$ cat src/rtl/fetch_pc_if.sv
// Fetch unit bus: Decode redirect/handshake, instruction-memory request/response,
// and the IF/ID output. master = fetch_pc_unit side, slave = surrounding pipeline.
interface fetch_pc_if;
  logic        branch;
  logic [31:0] branch_target;
  logic        id_ready;
  logic        imem_req;
  logic [31:0] imem_addr;
  logic        imem_gnt;
  logic        imem_rvalid;
  logic [31:0] imem_rdata;
  logic        if_valid;
  logic [31:0] if_pc;
  logic [31:0] if_instr;
  logic [31:0] fetch_pc;

  modport master (
    input  branch, branch_target, id_ready, imem_gnt, imem_rvalid, imem_rdata,
    output imem_req, imem_addr, if_valid, if_pc, if_instr, fetch_pc
  );

  modport slave (
    output branch, branch_target, id_ready, imem_gnt, imem_rvalid, imem_rdata,
    input  imem_req, imem_addr, if_valid, if_pc, if_instr, fetch_pc
  );
endinterface

$ cat src/rtl/fetch_pc_unit.sv
// Fetch-stage PC generator: issues word fetches, buffers responses in an output
// register plus a one-entry skid, and squashes wrong-path work on a redirect.
// Optional macro FETCH_PERF_CNT_EN adds redirect_cnt / stall_cnt outputs.
module fetch_pc_unit #(
  parameter logic [31:0] RESET_PC  = 32'h0000_0000,
  parameter logic [31:0] NOP_INSTR = 32'h0000_0013
) (
  input  logic       clk,
  input  logic       rst_n,
  fetch_pc_if.master bus
`ifdef FETCH_PERF_CNT_EN
  ,
  output logic [31:0] redirect_cnt,
  output logic [31:0] stall_cnt
`endif
);

  typedef enum logic [1:0] {BOOT, ISSUE, WAIT, KILL} state_e;

  state_e      state_q, state_d;
  logic [31:0] pc_q, req_pc_q;
  logic        out_vld_q, skid_vld_q;
  logic [31:0] out_pc_q, out_instr_q, skid_pc_q, skid_instr_q;
  logic        consume, rsp_in, skid_busy_nxt, req, fire;

  // A response is only accepted in WAIT; KILL responses are wrong-path.
  assign consume = out_vld_q & bus.id_ready;
  assign rsp_in  = (state_q == WAIT) & bus.imem_rvalid;

  // Skid occupancy after this cycle, ignoring a redirect (which only empties it).
  always_comb begin
    skid_busy_nxt = consume ? (skid_vld_q & rsp_in) : (skid_vld_q | (out_vld_q & rsp_in));
  end

  // Request generation and next state; a redirect overrides the normal transition.
  always_comb begin
    state_d = state_q;
    req     = 1'b0;
    case (state_q)
      BOOT:  state_d = ISSUE;
      ISSUE: begin
        req = ~skid_vld_q;
        if (req & bus.imem_gnt) state_d = WAIT;
      end
      WAIT: begin
        req = bus.imem_rvalid & ~skid_busy_nxt;
        if (bus.imem_rvalid) state_d = (req & bus.imem_gnt) ? WAIT : ISSUE;
      end
      KILL:  if (bus.imem_rvalid) state_d = ISSUE;
      default: state_d = BOOT;
    endcase
    fire = req & bus.imem_gnt;
    // Anything still owed by memory after this cycle must be drained in KILL.
    if (bus.branch)
      state_d = (fire | (((state_q == WAIT) | (state_q == KILL)) & ~bus.imem_rvalid)) ? KILL : ISSUE;
  end

  // State, fetch PC and the PC tag of the outstanding request.
  always_ff @(posedge clk or negedge rst_n) begin
    if (!rst_n) begin
      state_q  <= BOOT;
      pc_q     <= RESET_PC;
      req_pc_q <= RESET_PC;
    end else begin
      state_q <= state_d;
      if (fire) req_pc_q <= pc_q;
      if (bus.branch)  pc_q <= bus.branch_target & ~32'h3;
      else if (fire)   pc_q <= pc_q + 32'd4;
    end
  end

  // OUT/SKID buffering: responses fill OUT first, SKID only while OUT is stalled.
  always_ff @(posedge clk or negedge rst_n) begin
    if (!rst_n) begin
      out_vld_q    <= 1'b0;
      out_pc_q     <= 32'h0;
      out_instr_q  <= NOP_INSTR;
      skid_vld_q   <= 1'b0;
      skid_pc_q    <= 32'h0;
      skid_instr_q <= NOP_INSTR;
    end else if (bus.branch) begin
      out_vld_q  <= 1'b0;
      skid_vld_q <= 1'b0;
    end else if (consume) begin
      if (skid_vld_q) begin
        out_vld_q   <= 1'b1;
        out_pc_q    <= skid_pc_q;
        out_instr_q <= skid_instr_q;
        skid_vld_q  <= rsp_in;
        if (rsp_in) begin
          skid_pc_q    <= req_pc_q;
          skid_instr_q <= bus.imem_rdata;
        end
      end else begin
        out_vld_q <= rsp_in;
        if (rsp_in) begin
          out_pc_q    <= req_pc_q;
          out_instr_q <= bus.imem_rdata;
        end
      end
    end else if (rsp_in) begin
      if (out_vld_q) begin
        skid_vld_q   <= 1'b1;
        skid_pc_q    <= req_pc_q;
        skid_instr_q <= bus.imem_rdata;
      end else begin
        out_vld_q   <= 1'b1;
        out_pc_q    <= req_pc_q;
        out_instr_q <= bus.imem_rdata;
      end
    end
  end

  assign bus.imem_req  = req;
  assign bus.imem_addr = pc_q;
  assign bus.fetch_pc  = pc_q;
  assign bus.if_valid  = out_vld_q;
  assign bus.if_pc     = out_pc_q;
  assign bus.if_instr  = out_vld_q ? out_instr_q : NOP_INSTR;

`ifdef FETCH_PERF_CNT_EN
  // Wrapping event counters: redirects and cycles Decode back-pressures a valid instruction.
  always_ff @(posedge clk or negedge rst_n) begin
    if (!rst_n) begin
      redirect_cnt <= 32'h0;
      stall_cnt    <= 32'h0;
    end else begin
      if (bus.branch)                redirect_cnt <= redirect_cnt + 32'd1;
      if (out_vld_q & ~bus.id_ready) stall_cnt    <= stall_cnt + 32'd1;
    end
  end
`endif

endmodule

$ cat src/flat_wrapper.sv
// flat-port wrapper written by rule: the top's interface ports become plain ports
module fetch_pc_unit_flat 
#(
  parameter logic [31:0] RESET_PC  = 32'h0000_0000,
  parameter logic [31:0] NOP_INSTR = 32'h0000_0013
)
  (clk, rst_n, bus_branch, bus_branch_target, bus_id_ready, bus_imem_gnt, bus_imem_rvalid, bus_imem_rdata, bus_imem_req, bus_imem_addr, bus_if_valid, bus_if_pc, bus_if_instr, bus_fetch_pc);
  fetch_pc_if bus_i ();
  input  logic clk;
  input  logic rst_n;
  input wire logic [$bits(bus_i.branch)-1:0] bus_branch;
  input wire logic [$bits(bus_i.branch_target)-1:0] bus_branch_target;
  input wire logic [$bits(bus_i.id_ready)-1:0] bus_id_ready;
  input wire logic [$bits(bus_i.imem_gnt)-1:0] bus_imem_gnt;
  input wire logic [$bits(bus_i.imem_rvalid)-1:0] bus_imem_rvalid;
  input wire logic [$bits(bus_i.imem_rdata)-1:0] bus_imem_rdata;
  output wire logic [$bits(bus_i.imem_req)-1:0] bus_imem_req;
  output wire logic [$bits(bus_i.imem_addr)-1:0] bus_imem_addr;
  output wire logic [$bits(bus_i.if_valid)-1:0] bus_if_valid;
  output wire logic [$bits(bus_i.if_pc)-1:0] bus_if_pc;
  output wire logic [$bits(bus_i.if_instr)-1:0] bus_if_instr;
  output wire logic [$bits(bus_i.fetch_pc)-1:0] bus_fetch_pc;
  assign bus_i.branch = bus_branch;
  assign bus_i.branch_target = bus_branch_target;
  assign bus_i.id_ready = bus_id_ready;
  assign bus_i.imem_gnt = bus_imem_gnt;
  assign bus_i.imem_rvalid = bus_imem_rvalid;
  assign bus_i.imem_rdata = bus_imem_rdata;
  assign bus_imem_req = bus_i.imem_req;
  assign bus_imem_addr = bus_i.imem_addr;
  assign bus_if_valid = bus_i.if_valid;
  assign bus_if_pc = bus_i.if_pc;
  assign bus_if_instr = bus_i.if_instr;
  assign bus_fetch_pc = bus_i.fetch_pc;
  fetch_pc_unit #(.RESET_PC(RESET_PC), .NOP_INSTR(NOP_INSTR)) u_core (.clk(clk), .rst_n(rst_n), .bus(bus_i));
endmodule
$ cat config.mk
export PLATFORM = ihp-sg13g2
export DESIGN_NAME = fetch_pc_unit_flat
export DESIGN_NICKNAME = d
export VERILOG_FILES = /design/src/rtl/fetch_pc_if.sv /design/src/rtl/fetch_pc_unit.sv /design/src/flat_wrapper.sv
export SDC_FILE = /design/constraint.sdc
export NUM_CORES = 1
export LEC_CHECK = 0
export ABC_AREA = 0
export BUFFER_PORTS_ARGS = -buffer_cell sg13g2_buf_2
export CORE_ASPECT_RATIO = 0.75
export CORE_MARGIN = 24
export CORE_UTILIZATION = 56
export CTS_BUF_LIST = sg13g2_buf_8
export CTS_CLUSTER_DIAMETER = 50
export CTS_CLUSTER_SIZE = 6
export DETAILED_ROUTE_END_ITERATION = 10
export GPL_ROUTABILITY_DRIVEN = 0
export PLACE_DENSITY = 0.79
export SYNTH_ARGS = -nofsm -noshare
export SYNTH_HDL_FRONTEND = slang
export SYNTH_SLANG_ARGS = --single-unit
$ cat constraint.sdc
create_clock -name clk -period 1.6 [get_ports clk]
set_input_delay 0.08 -clock clk [delete_from_list [all_inputs] [get_ports clk]]
set_output_delay 0.08 -clock clk [all_outputs]
set_load 0.01 [all_outputs]
Word level (Yosys, flattened, before mapping)
Cells that the tools add are included.

Add/sub/neg operators: 1. Equal/unequal tests: 9. Mux-type cells: 39. Bitwise operators: 16. Reductions and logical operators: 11.

Operator list (number): 32-bit two-way mux (21); 32-bit by 3-bit adder with 32-bit output, second input constant (1); 2-bit two-way mux (6); 1-bit two-way mux (10); 1-bit bitwise AND (9); 2-bit case mux with 4 select lines (1); 2-bit nonzero test (4); 3-bit != test, second input constant (2); 3-bit nonzero test (2); 5-bit AND reduction (1); 2-bit equality test, second input constant (2); 2-bit != test, second input constant (2); 1-bit inverter (4); 4-bit AND reduction (1); 3-bit by 2-bit != test with 1-bit output, second input constant (1); 1-bit OR (3); 3-bit AND reduction (1); 2-bit by 1-bit equality test with 1-bit output, second input constant (1); 2-bit logical NOT (1); 2-bit by 1-bit != test with 1-bit output, second input constant (1); 1-bit case mux with 2 select lines (1); 2-bit AND reduction (1).

Register bits: 196. Word-level logic and storage cells: 85.

Longest topological paths before layout
Gate-level depths: netlist of the first run.

Depth after elaboration: 12. Depth in mapped cells: 9.

Worst setup path before layout of the first run
No wires, ideal clock.

Path kind: flip-flop to flip-flop. From: register u_core.pc_q[4] (netlist: u_core.bus.fetch_pc[4]). To: register u_core.pc_q[21] (netlist: u_core.bus.fetch_pc[21]). Arrival: 1.075 ns. Setup slack: 0.397 ns. Cell stages (with the launch flop): 7. Cell sequence: dfrbpq_1 nand4_1 nor3_2 buf_8 nand4_1 xor2_1 o21ai_1.

Word-level cells in the longest chain between the ends: 3.

Ends and longest elaborated chain: from (decl) (RTL line fetch_pc_unit.sv:21) `logic [31:0] pc_q, req_pc_q;`; from (signal assigned) (RTL line fetch_pc_unit.sv:67) `if (bus.branch) pc_q <= bus.branch_target & ~32'h3;`; from (signal assigned) (RTL line fetch_pc_unit.sv:68) `else if (fire) pc_q <= pc_q + 32'd4;`; 32-bit by 3-bit adder with 32-bit output (RTL line fetch_pc_unit.sv:68); 32-bit two-way mux (RTL line fetch_pc_unit.sv:68); 32-bit two-way mux (RTL line fetch_pc_unit.sv:67).

No other way between the ends. The select of a mux whose other input is x is not followed. A chain may end at the register's enable or synchronous reset.

Worst setup path in the final report of the first run
From: register u_core.skid_vld_q. To: register u_core.skid_pc_q[3].

Word-level cells in the longest chain between the ends: 2.

Ends and longest elaborated chain: from (decl) (RTL line fetch_pc_unit.sv:22) `logic out_vld_q, skid_vld_q;`; from (signal assigned) (RTL line fetch_pc_unit.sv:89) `skid_vld_q <= rsp_in;`; 2-bit by 1-bit != test with 1-bit output (no source line) or 2-bit != test (tied branches); 5-bit AND reduction (no source line) (*); to (signal assigned) (RTL line fetch_pc_unit.sv:91) `skid_pc_q <= req_pc_q;`; to (signal assigned) (RTL line fetch_pc_unit.sv:104) `skid_pc_q <= req_pc_q;`; to (decl) (RTL line fetch_pc_unit.sv:23) `logic [31:0] out_pc_q, out_instr_q, skid_pc_q, skid_instr_q;`.

Every way passes the cells marked *; elsewhere a longest branch is shown, timed or not.

==> results.json, run 1 <==
{
  "fanout_violations": 1,
  "place_ws_ns": 0.132,
  "setup-tns-final_ns": 0,
  "synth_warnings": 1,
  "ys_types": 25,
  "grt-ovfl-total": 0,
  "portBuffers": 191,
  "synth.area.top_cells": "dfrbpq_1, mux2_1, xor2_1, buf_1, and2_1",
  "h-tree-depth": 5,
  "synthCells": 707,
  "busiest_layer": "Metal2",
  "p_leak_nw": 671,
  "drtAntennaViolNets": 0,
  "min_path_type": "in -> reg",
  "grt_pass1_wl_um": 51100,
  "yosysTopAreaCell": "dfrbpq_1",
  "syn_area_per_cell_um2": 22.6,
  "hold_violations": 0,
  "finalCritPeriodShare": 0.924,
  "die_w_um": 243,
  "status": "complete, but fails checks",
  "rsz0062_at_grt": "false",
  "synth_area_um2": 16000,
  "numClockSinks": 188,
  "insertion_delay_ns": 0.31,
  "io-pin-count": 200,
  "yosys_most_used_dff": "dfrbpq_1",
  "critPathMaxFanout": 8,
  "finalClockSkew_ns": 0.00472,
  "worstSetupStartpointType": "register",
  "netlist_top_cells_count": "mux2_1, dfrbpq_1, buf_1",
  "cts_buffers": 49,
  "fin_crit_ns": 1.48,
  "grtUsagemetal3": 0.139,
  "path_clk_slew_ns": 0.03,
  "cts_buffer_depth": 3,
  "relSlewSlack": 0.859,
  "firstDrtPassIters": 4,
  "totalWireLength_um": 33900,
  "antenna_found_initial": 0,
  "hpwl_um": 25000,
  "final_util": 0.718,
  "drive_gt1_frac": 0.259,
  "die_area_um2": 47200,
  "drt_iter0_drc": 391,
  "dieHeight_um": 194,
  "peakVddDrop_mv": 10.1,
  "tightest_slew_ns": 0.354,
  "via_per_inst": 6.14,
  "route.detailed.drc": 0,
  "failed_checks": "max-fanout violations",
  "vias": 6430,
  "worstPathRequired_ns": 1.78,
  "grt_max_degree": 17,
  "diodes": 0,
  "yosysMostFrequentCell": "mux2_1",
  "power_density_nw_per_um2": 674,
  "ys_seq_area_frac": 0.577,
  "grt_pass1_vias": 6883,
  "cp-end-kind": "register",
  "yosysTopAreaCellShare": 0.577,
  "drv_slew": 0,
  "grt_use_total": 0.0943,
  "synth_seq_cells": 188,
  "final-setup-viol-count": 0,
  "n_fill_cell": 1120,
  "core_area_um2": 28000,
  "nNetsFinal": 1116,
  "cts_tree": "built",
  "cp.arrival_ns": 1.66,
  "maxCapViolCount": 0,
  "clockRootBuffer": "buf_8",
  "criticalPathCategory": "reg -> reg",
  "fmax_ghz": 0.677,
  "routedWlPerCell_um": 32.3,
  "r2r_setup_slack_ns": 0.12,
  "area_growth_pct": 25.8,
  "grt_use_metal2": 0.248,
  "layout_setup_ws_ns": 0.122,
  "start_util": 0.571,
  "taps": 0,
  "rows": 38,
  "grtUsagemetal4": 0.00358
}
[placed cells by master (no fill, tap or decap), types with 9 or more instances in the layout]
cell,count
and2_1,36
nor2_1,10
nand4_1,24
o21ai_1,36
inv_1,11
buf_8,54
dfrbpq_1,188
a21oi_1,9
nand2_1,44
nand3_1,10
xor2_1,24
dlygate4sd3_1,63
buf_2,212
mux2_1,207
buf_1,84
[what timing repair did]
item,in CTS,in global routing
resized for setup,0,1
setup endpoints to repair,0,3
setup buffers,0,2
endpoints found under the hold margin,65,0
hold buffers,63,0
[registers in the layout, indices dropped and copies added, names as in the netlist]
register             flops
u_core.out_instr_q      32
u_core.skid_instr_q     32
u_core.bus.fetch_pc     30
u_core.bus.if_pc        30
u_core.req_pc_q         30
u_core.skid_pc_q        30
u_core.state_q           2
u_core.bus.if_valid      1
u_core.skid_vld_q        1
[per-layer routing]
layer / part of all wire / routed length (µm)
Metal5: 0 / 0
Metal4: 0.038 / 1280
Metal3: 0.40 / 13700
Metal2: 0.56 / 18900
[report_power, final]
group | internal, W | switching [W]
clock network | 0.00225 | 0.00132
logic | 0.00106 | 0.000729
registers | 0.00774 | 0.000445
total | 0.0110 | 0.00250
[worst max-delay path, stage by stage (launching register included)]
cell	delay, ns
dfrbpq_1	0.28
o21ai_1	0.13
nor3_1	0.26
buf_2	0.24
buf_1	0.25
mux2_1	0.21
[stage by stage]
step,cells,total power (W),area (µm²),hold WS (ns)
finish,1048,0.0135,20100,0.0446
global route,1048,0.0140,20100,0.0309
CTS,1046,0.0136,20100,0.0329
detailed placement,930,0.00993,17900,0.226
global placement,930,0.00985,17900,0.223
floorplan,712,0.00911,16000,0.152
[final timing paths]
kind	from	to	cells after the start
min in group asynchronous	rst_n	u_core.skid_instr_q[10]	2
max in group asynchronous	rst_n	u_core.req_pc_q[6]	4
setup / recovery	u_core.skid_vld_q	u_core.skid_pc_q[3]	5
setup reg to reg	u_core.skid_vld_q	u_core.skid_pc_q[3]	5
hold reg to reg	u_core.req_pc_q[29]	u_core.req_pc_q[29]	2
hold / removal	bus_imem_rvalid	u_core.bus.if_valid	3
[kinds of logic after synthesis]
group	Yosys count	synth area share
xor gates and xnor gates	30	0.0273
AOI/OAI and AO/OA	45	0.0256
buffers and inverters	90	0.0528
and+or+nand+nor	145	0.0810
DFF	188	0.577
muxes	208	0.236
other	1	0.000454
[area by class of cell]
class,instances,area (µm²),area share
sequential,188,9210,0.458
multi-input combinational,428,5910,0.294
timing repair buffer,366,3710,0.185
clock buffer,49,1160,0.0575
tie,6,43.5,0.00217
inverter,7,38.1,0.00190
clock inverter,4,21.8,0.00108
(Power assumes the default switching activity.)
==> run 2, diff against run 1 <==
--- a/config.mk
+++ b/config.mk
@@ -16,6 +16,7 @@
 export DETAILED_ROUTE_END_ITERATION = 10
 export GPL_ROUTABILITY_DRIVEN = 0
 export PLACE_DENSITY = 0.79
+export RECOVER_POWER = 50
 export SYNTH_ARGS = -nofsm -noshare
 export SYNTH_HDL_FRONTEND = slang
 export SYNTH_SLANG_ARGS = --single-unit
==> run 2 against run 1 <==
The run still ends with max-fanout violations unresolved. Global-route usage did not move. Combinational power fell by 5%. Setup slack got worse by 0.0055 ns. Non-clock buffer count did not move. Total power fell by 0.64%. Sequential share of layout area rose by 0.31 points. Fmax fell by 0.37%. Clock power barely moved. Cell area fell by 0.67%. Highest routed layer is now Metal5.
==> results.json, run 2 (synthesis gave the netlist of run 1 again) <==
{
  "drive_gt1_frac": 0.196,
  "busiest_layer": "Metal2",
  "relSlewSlack": 0.855,
  "multi_input_area_um2": 5910,
  "cts_buffers": 49,
  "grt_pass1_wl_um": 51100,
  "failed_checks": "max-fanout violations",
  "die_area_um2": 47200,
  "die_w_um": 243,
  "cp-end-kind": "register",
  "place_inst": 930,
  "grt_use_total": 0.0943,
  "rows": 38,
  "diodes": 0,
  "maxCapViolCount": 0,
  "critPathMostFrequentCell": "o21ai_1",
  "criticalPathCategory": "reg -> reg",
  "grtUsagemetal3": 0.139,
  "setup-tns-final_ns": 0,
  "finalClockSkew_ns": 0.00467,
  "grt_pass1_vias": 6883,
  "area_growth_pct": 24.9,
  "route.detailed.drc": 0,
  "cp_slowest_cell": "o21ai_1",
  "hpwl_um": 25000,
  "cts_buffer_depth": 3,
  "hold_violations": 0,
  "reg2reg_to": "u_core.bus.fetch_pc[8]",
  "final_cells": 1048,
  "grt_use_metal2": 0.248,
  "reg2reg_depth": 7,
  "worstSetupStartpointType": "register",
  "core_area_um2": 28000,
  "vias": 6450,
  "dieHeight_um": 194,
  "min_path_type": "in -> reg",
  "rsz0062_at_grt": "false",
  "insertion_delay_ns": 0.31,
  "status": "complete, but fails checks",
  "peakVddDrop_mv": 10.3,
  "grtUsagemetal4": 0.00358,
  "fanout_violations": 1,
  "h-tree-depth": 5,
  "cts_tree": "built",
  "drv_slew": 0,
  "n_fill_cell": 1155,
  "tightest_slew_ns": 0.362,
  "path_clk_slew_ns": 0.03,
  "critPathLaunch": "u_core.state_q[0]",
  "p_leak_nw": 670,
  "power_density_nw_per_um2": 674,
  "numClockSinks": 188,
  "layout_commonest_cell": "mux2_1",
  "top_regs": "u_core.out_instr_q (32), u_core.skid_instr_q (32)",
  "clockRootBuffer": "buf_8",
  "fin_crit_ns": 1.48,
  "regArea_um2": 9210,
  "cp.arrival_ns": 1.65,
  "finalCritPeriodShare": 0.927,
  "crit_end": "u_core.bus.fetch_pc[8]",
  "routedWlPerCell_um": 32.2,
  "firstDrtPassIters": 5,
  "fmax_ghz": 0.674,
  "grt-ovfl-total": 0,
  "critPathMaxFanout": 7,
  "r2r-start": "u_core.state_q[0]",
  "start_util": 0.571,
  "taps": 0,
  "final-setup-viol-count": 0,
  "r2r_setup_slack_ns": 0.12,
  "totalWireLength_um": 33700,
  "cp_cell_sequence": "nand3b_1 > o21ai_1 > buf_2 > buf_1 > nand4_1 > xor2_1 > o21ai_1",
  "via_per_inst": 6.15,
  "worstPathRequired_ns": 1.77,
  "portBuffers": 191,
  "drt_iter0_drc": 413,
  "layout_common_cells": "mux2_1, dfrbpq_1, buf_1",
  "io-pin-count": 200,
  "drtAntennaViolNets": 0,
  "grt_max_degree": 17,
  "antenna_found_initial": 0,
  "power.total_w": 0.0135,
  "nNetsFinal": 1116,
  "slowest_delay_ns": 0.21
}
run 2: cell types whose count changed in the layout (fill, tap and decap cells not counted):
cell / previous run / this run
buf_8: 54 / 53
buf_1: 84 / 150
buf_2: 212 / 147
run 2: metal layers:
metal | routed length (µm) | vias up | part of all wire
Metal4 | 1220 | 2 | 0.036
Metal5 | 3 | - | 0.000089
Metal3 | 13600 | 165 | 0.40
Metal1 | - | 3261 | -
Metal2 | 18900 | 3022 | 0.56
run 2: area by class of cell:
class | count | area share
sequential | 188 | 0.461
clock inverter | 4 | 0.00109
multi-input combinational | 428 | 0.296
inverter | 7 | 0.00191
clock buffer | 49 | 0.0579
timing repair buffer | 366 | 0.179
tie | 6 | 0.00218
run 2: worst max-delay path: cells and delay by family (launching register included):
family / cells / cell delay, ns
buffers and inverters: 2 / 0.35
and+or+nand+nor: 2 / 0.34
AOI/OAI and AO/OA: 2 / 0.32
DFF: 1 / 0.19
xor gates and xnor gates: 1 / 0.14
run 2: worst min path at each step:
stage / cells after the start / slack [ns] / to / startpoint
floorplan: 1 / 0.15 / u_core.skid_instr_q[0] / bus_imem_rdata[0]
global placement: 2 / 0.22 / u_core.skid_instr_q[1] / bus_imem_rdata[1]
detailed placement: 2 / 0.23 / u_core.skid_instr_q[1] / bus_imem_rdata[1]
CTS: 3 / 0.03 / u_core.bus.if_valid / bus_imem_rvalid
global route: 3 / 0.03 / u_core.bus.if_valid / bus_imem_rvalid
finish: 3 / 0.05 / u_core.bus.if_valid / bus_imem_rvalid
run 2: per-stage QoR:
step | area [µm²] | hold slack (ns) | worst slack [ns] | util
6_report | 20000 | 0.0483 | 0.117 | 0.713
4_1_cts | 20100 | 0.0329 | 0.117 | 0.717
2_1_floorplan | 16000 | 0.152 | 0.397 | -
3_3_place_gp | 17900 | 0.223 | 0.217 | 0.638
5_1_grt | 20000 | 0.0309 | 0.000239 | 0.713
3_5_place_dp | 17900 | 0.226 | 0.132 | 0.638
run 2: timing repair:
item,in CTS,in global routing
setup buffers,0,2
gates resized for setup,0,1
hold endpoints to repair,65,0
hold buffers,63,0
setup endpoints to repair,0,3
run 2: report_power, final:
part / internal (W) / switching, W
Sequential: 0.00774 / 0.000440
Clock: 0.00225 / 0.00133
Combinational: 0.000976 / 0.000728
==> run 3, diff against run 2 <==
--- a/config.mk
+++ b/config.mk
@@ -9,13 +9,13 @@
 export BUFFER_PORTS_ARGS = -buffer_cell sg13g2_buf_2
 export CORE_ASPECT_RATIO = 0.75
 export CORE_MARGIN = 24
-export CORE_UTILIZATION = 56
+export CORE_UTILIZATION = 35
 export CTS_BUF_LIST = sg13g2_buf_8
 export CTS_CLUSTER_DIAMETER = 50
 export CTS_CLUSTER_SIZE = 6
 export DETAILED_ROUTE_END_ITERATION = 10
 export GPL_ROUTABILITY_DRIVEN = 0
-export PLACE_DENSITY = 0.79
+export PLACE_DENSITY = 0.52
 export RECOVER_POWER = 50
 export SYNTH_ARGS = -nofsm -noshare
 export SYNTH_HDL_FRONTEND = slang
==> run 3 against run 2 <==
The flow still finishes with violations (max-fanout violations). Clock skew is 0.0013 ns higher. Non-clock buffer count increased by 22. Cell area up 1.0%. Critical path depth rose by 1. Sequential share of layout area decreased by 0.46 points. Register-to-register slack improved by 0.05 ns. Worst hold slack better by 0.020 ns. Combinational power rose by 2%. First-iteration DRC count decreased by 39%. Flip-flop and latch count unchanged.
==> results.json, run 3 (synthesis gave the netlist of run 1 again) <==
{
  "worstPathRequired_ns": 1.52,
  "maxCapViolCount": 0,
  "via_per_inst": 5.71,
  "layout_common_cells": "mux2_1, dfrbpq_1, buf_1",
  "final_util": 0.451,
  "relSlewSlack": 0.887,
  "antenna_found_initial": 0,
  "top_regs": "u_core.out_instr_q (32), u_core.skid_instr_q (32)",
  "drtAntennaViolNets": 0,
  "diodes": 0,
  "drive_gt1_frac": 0.197,
  "taps": 0,
  "place_ws_ns": 0.163,
  "io-pin-count": 200,
  "totalWireLength_um": 34300,
  "vias": 6113,
  "portBuffers": 191,
  "insertion_delay_ns": 0.31,
  "cts_setup_buffers": 0,
  "wl_metal3_um": 15700,
  "layout_commonest_cell": "mux2_1",
  "peakVddDrop_mv": 10.4,
  "finalCritPeriodShare": 0.907,
  "final-setup-viol-count": 0,
  "routedWlPerCell_um": 32.0,
  "final_area_um2": 20200,
  "n_fill_cell": 2594,
  "nNetsFinal": 1138,
  "worstSetupStartpointType": "primary input",
  "die_area_um2": 68700,
  "p_leak_nw": 1680,
  "area_growth_pct": 26.2,
  "wl_metal4_um": 227,
  "firstDrtPassIters": 4,
  "die_w_um": 295,
  "power_density_nw_per_um2": 668,
  "layout_setup_ws_ns": 0.148,
  "criticalPathCategory": "in -> out",
  "grt_max_degree": 17,
  "cts_tree": "built",
  "cp.arrival_ns": 1.37,
  "hpwl_um": 26000,
  "start_util": 0.358,
  "critPathMaxFanout": 8,
  "failed_checks": "max-fanout violations",
  "fanout_violations": 1,
  "clockRootBuffer": "buf_8",
  "status": "complete, but fails checks",
  "path_clk_slew_ns": 0.03,
  "grt-ovfl-total": 0,
  "grt_pass1_vias": 6847,
  "grt_use_total": 0.0658,
  "dieHeight_um": 233,
  "cp-end-kind": "output port",
  "fmax_ghz": 0.689,
  "multi_input_area_um2": 5920,
  "r2r_setup_slack_ns": 0.17,
  "fin_crit_ns": 1.45,
  "route.detailed.drc": 0,
  "numClockSinks": 188,
  "cts_buffer_depth": 3,
  "finalClockSkew_ns": 0.00593,
  "rsz0062_at_grt": "false",
  "core_area_um2": 44700,
  "regArea_um2": 9210,
  "setup-tns-final_ns": 0,
  "h-tree-depth": 5,
  "drv_slew": 0,
  "hold_violations": 0,
  "tightest_slew_ns": 0.283,
  "rows": 48,
  "min_path_type": "in -> reg",
  "grt_pass1_wl_um": 51200,
  "cts_buffers": 49,
  "wl_metal2_um": 18300,
  "place_area_um2": 18000,
  "drt_iter0_drc": 250
}
[run 3: changes by cell type in the layout (fill, tap and decap cells not counted), sizes merged]
cell and change:
buf +20, dlygate4sd3 +2
[run 3: worst max-delay path, cell delays in order]
cell and delay (ns):
dlygate4sd3_1 0.37, buf_2 0.10, nand3b_1 0.14, o21ai_1 0.19, buf_8 0.14, buf_2 0.12
nor2b_2 0.14, buf_2 0.11
[run 3: metrics by stage]
stage | cells | total power [W] | hold slack (ns)
after floorplan | 712 | 0.00911 | 0.152
final | 1070 | 0.0135 | 0.0687
after global routing | 1070 | 0.0140 | 0.0356
after global placement | 952 | 0.00996 | 0.223
after CTS | 1070 | 0.0137 | 0.0409
after detailed placement | 952 | 0.00996 | 0.231
[run 3: cell type report]
cell class | instances | area share
multi-input cells | 428 | 0.294
clock inverters | 4 | 0.00108
tie cells | 6 | 0.00216
clock buffers | 49 | 0.0573
flip-flops and latches | 188 | 0.457
repair buffers | 388 | 0.187
inverters | 7 | 0.00189
[run 3: report_power, final]
group          switching, W  internal [W]  total, W
registers          0.000391       0.00773   0.00812
logic              0.000732       0.00101   0.00174
clock network       0.00135       0.00225   0.00360
total               0.00247        0.0110    0.0135
[run 3: worst paths after layout]
check,to,cells after the start,from
setup / recovery,bus_imem_req,8,bus_imem_rvalid
hold / removal,u_core.skid_vld_q,4,bus_id_ready
setup reg to reg,u_core.bus.fetch_pc[16],8,u_core.bus.fetch_pc[5]
hold reg to reg,u_core.req_pc_q[25],2,u_core.req_pc_q[25]
max in group asynchronous,u_core.req_pc_q[16],4,rst_n
min in group asynchronous,u_core.out_instr_q[16],2,rst_n
[run 3: repair_timing]
item                       in CTS  in global routing
setup endpoints to repair       7                  9
pin swaps                       0                  1
resized for setup               1                  3
hold endpoints to repair       65                  0
hold buffers                   65                  0
[run 3: layer usage]
layer   part of all wire  up-vias  track usage
Metal4            0.0066        0            0
Metal2              0.53     2770        0.157
Metal1                 -     3299            -
Metal3              0.46       44        0.111
Metal5                 0        -            0
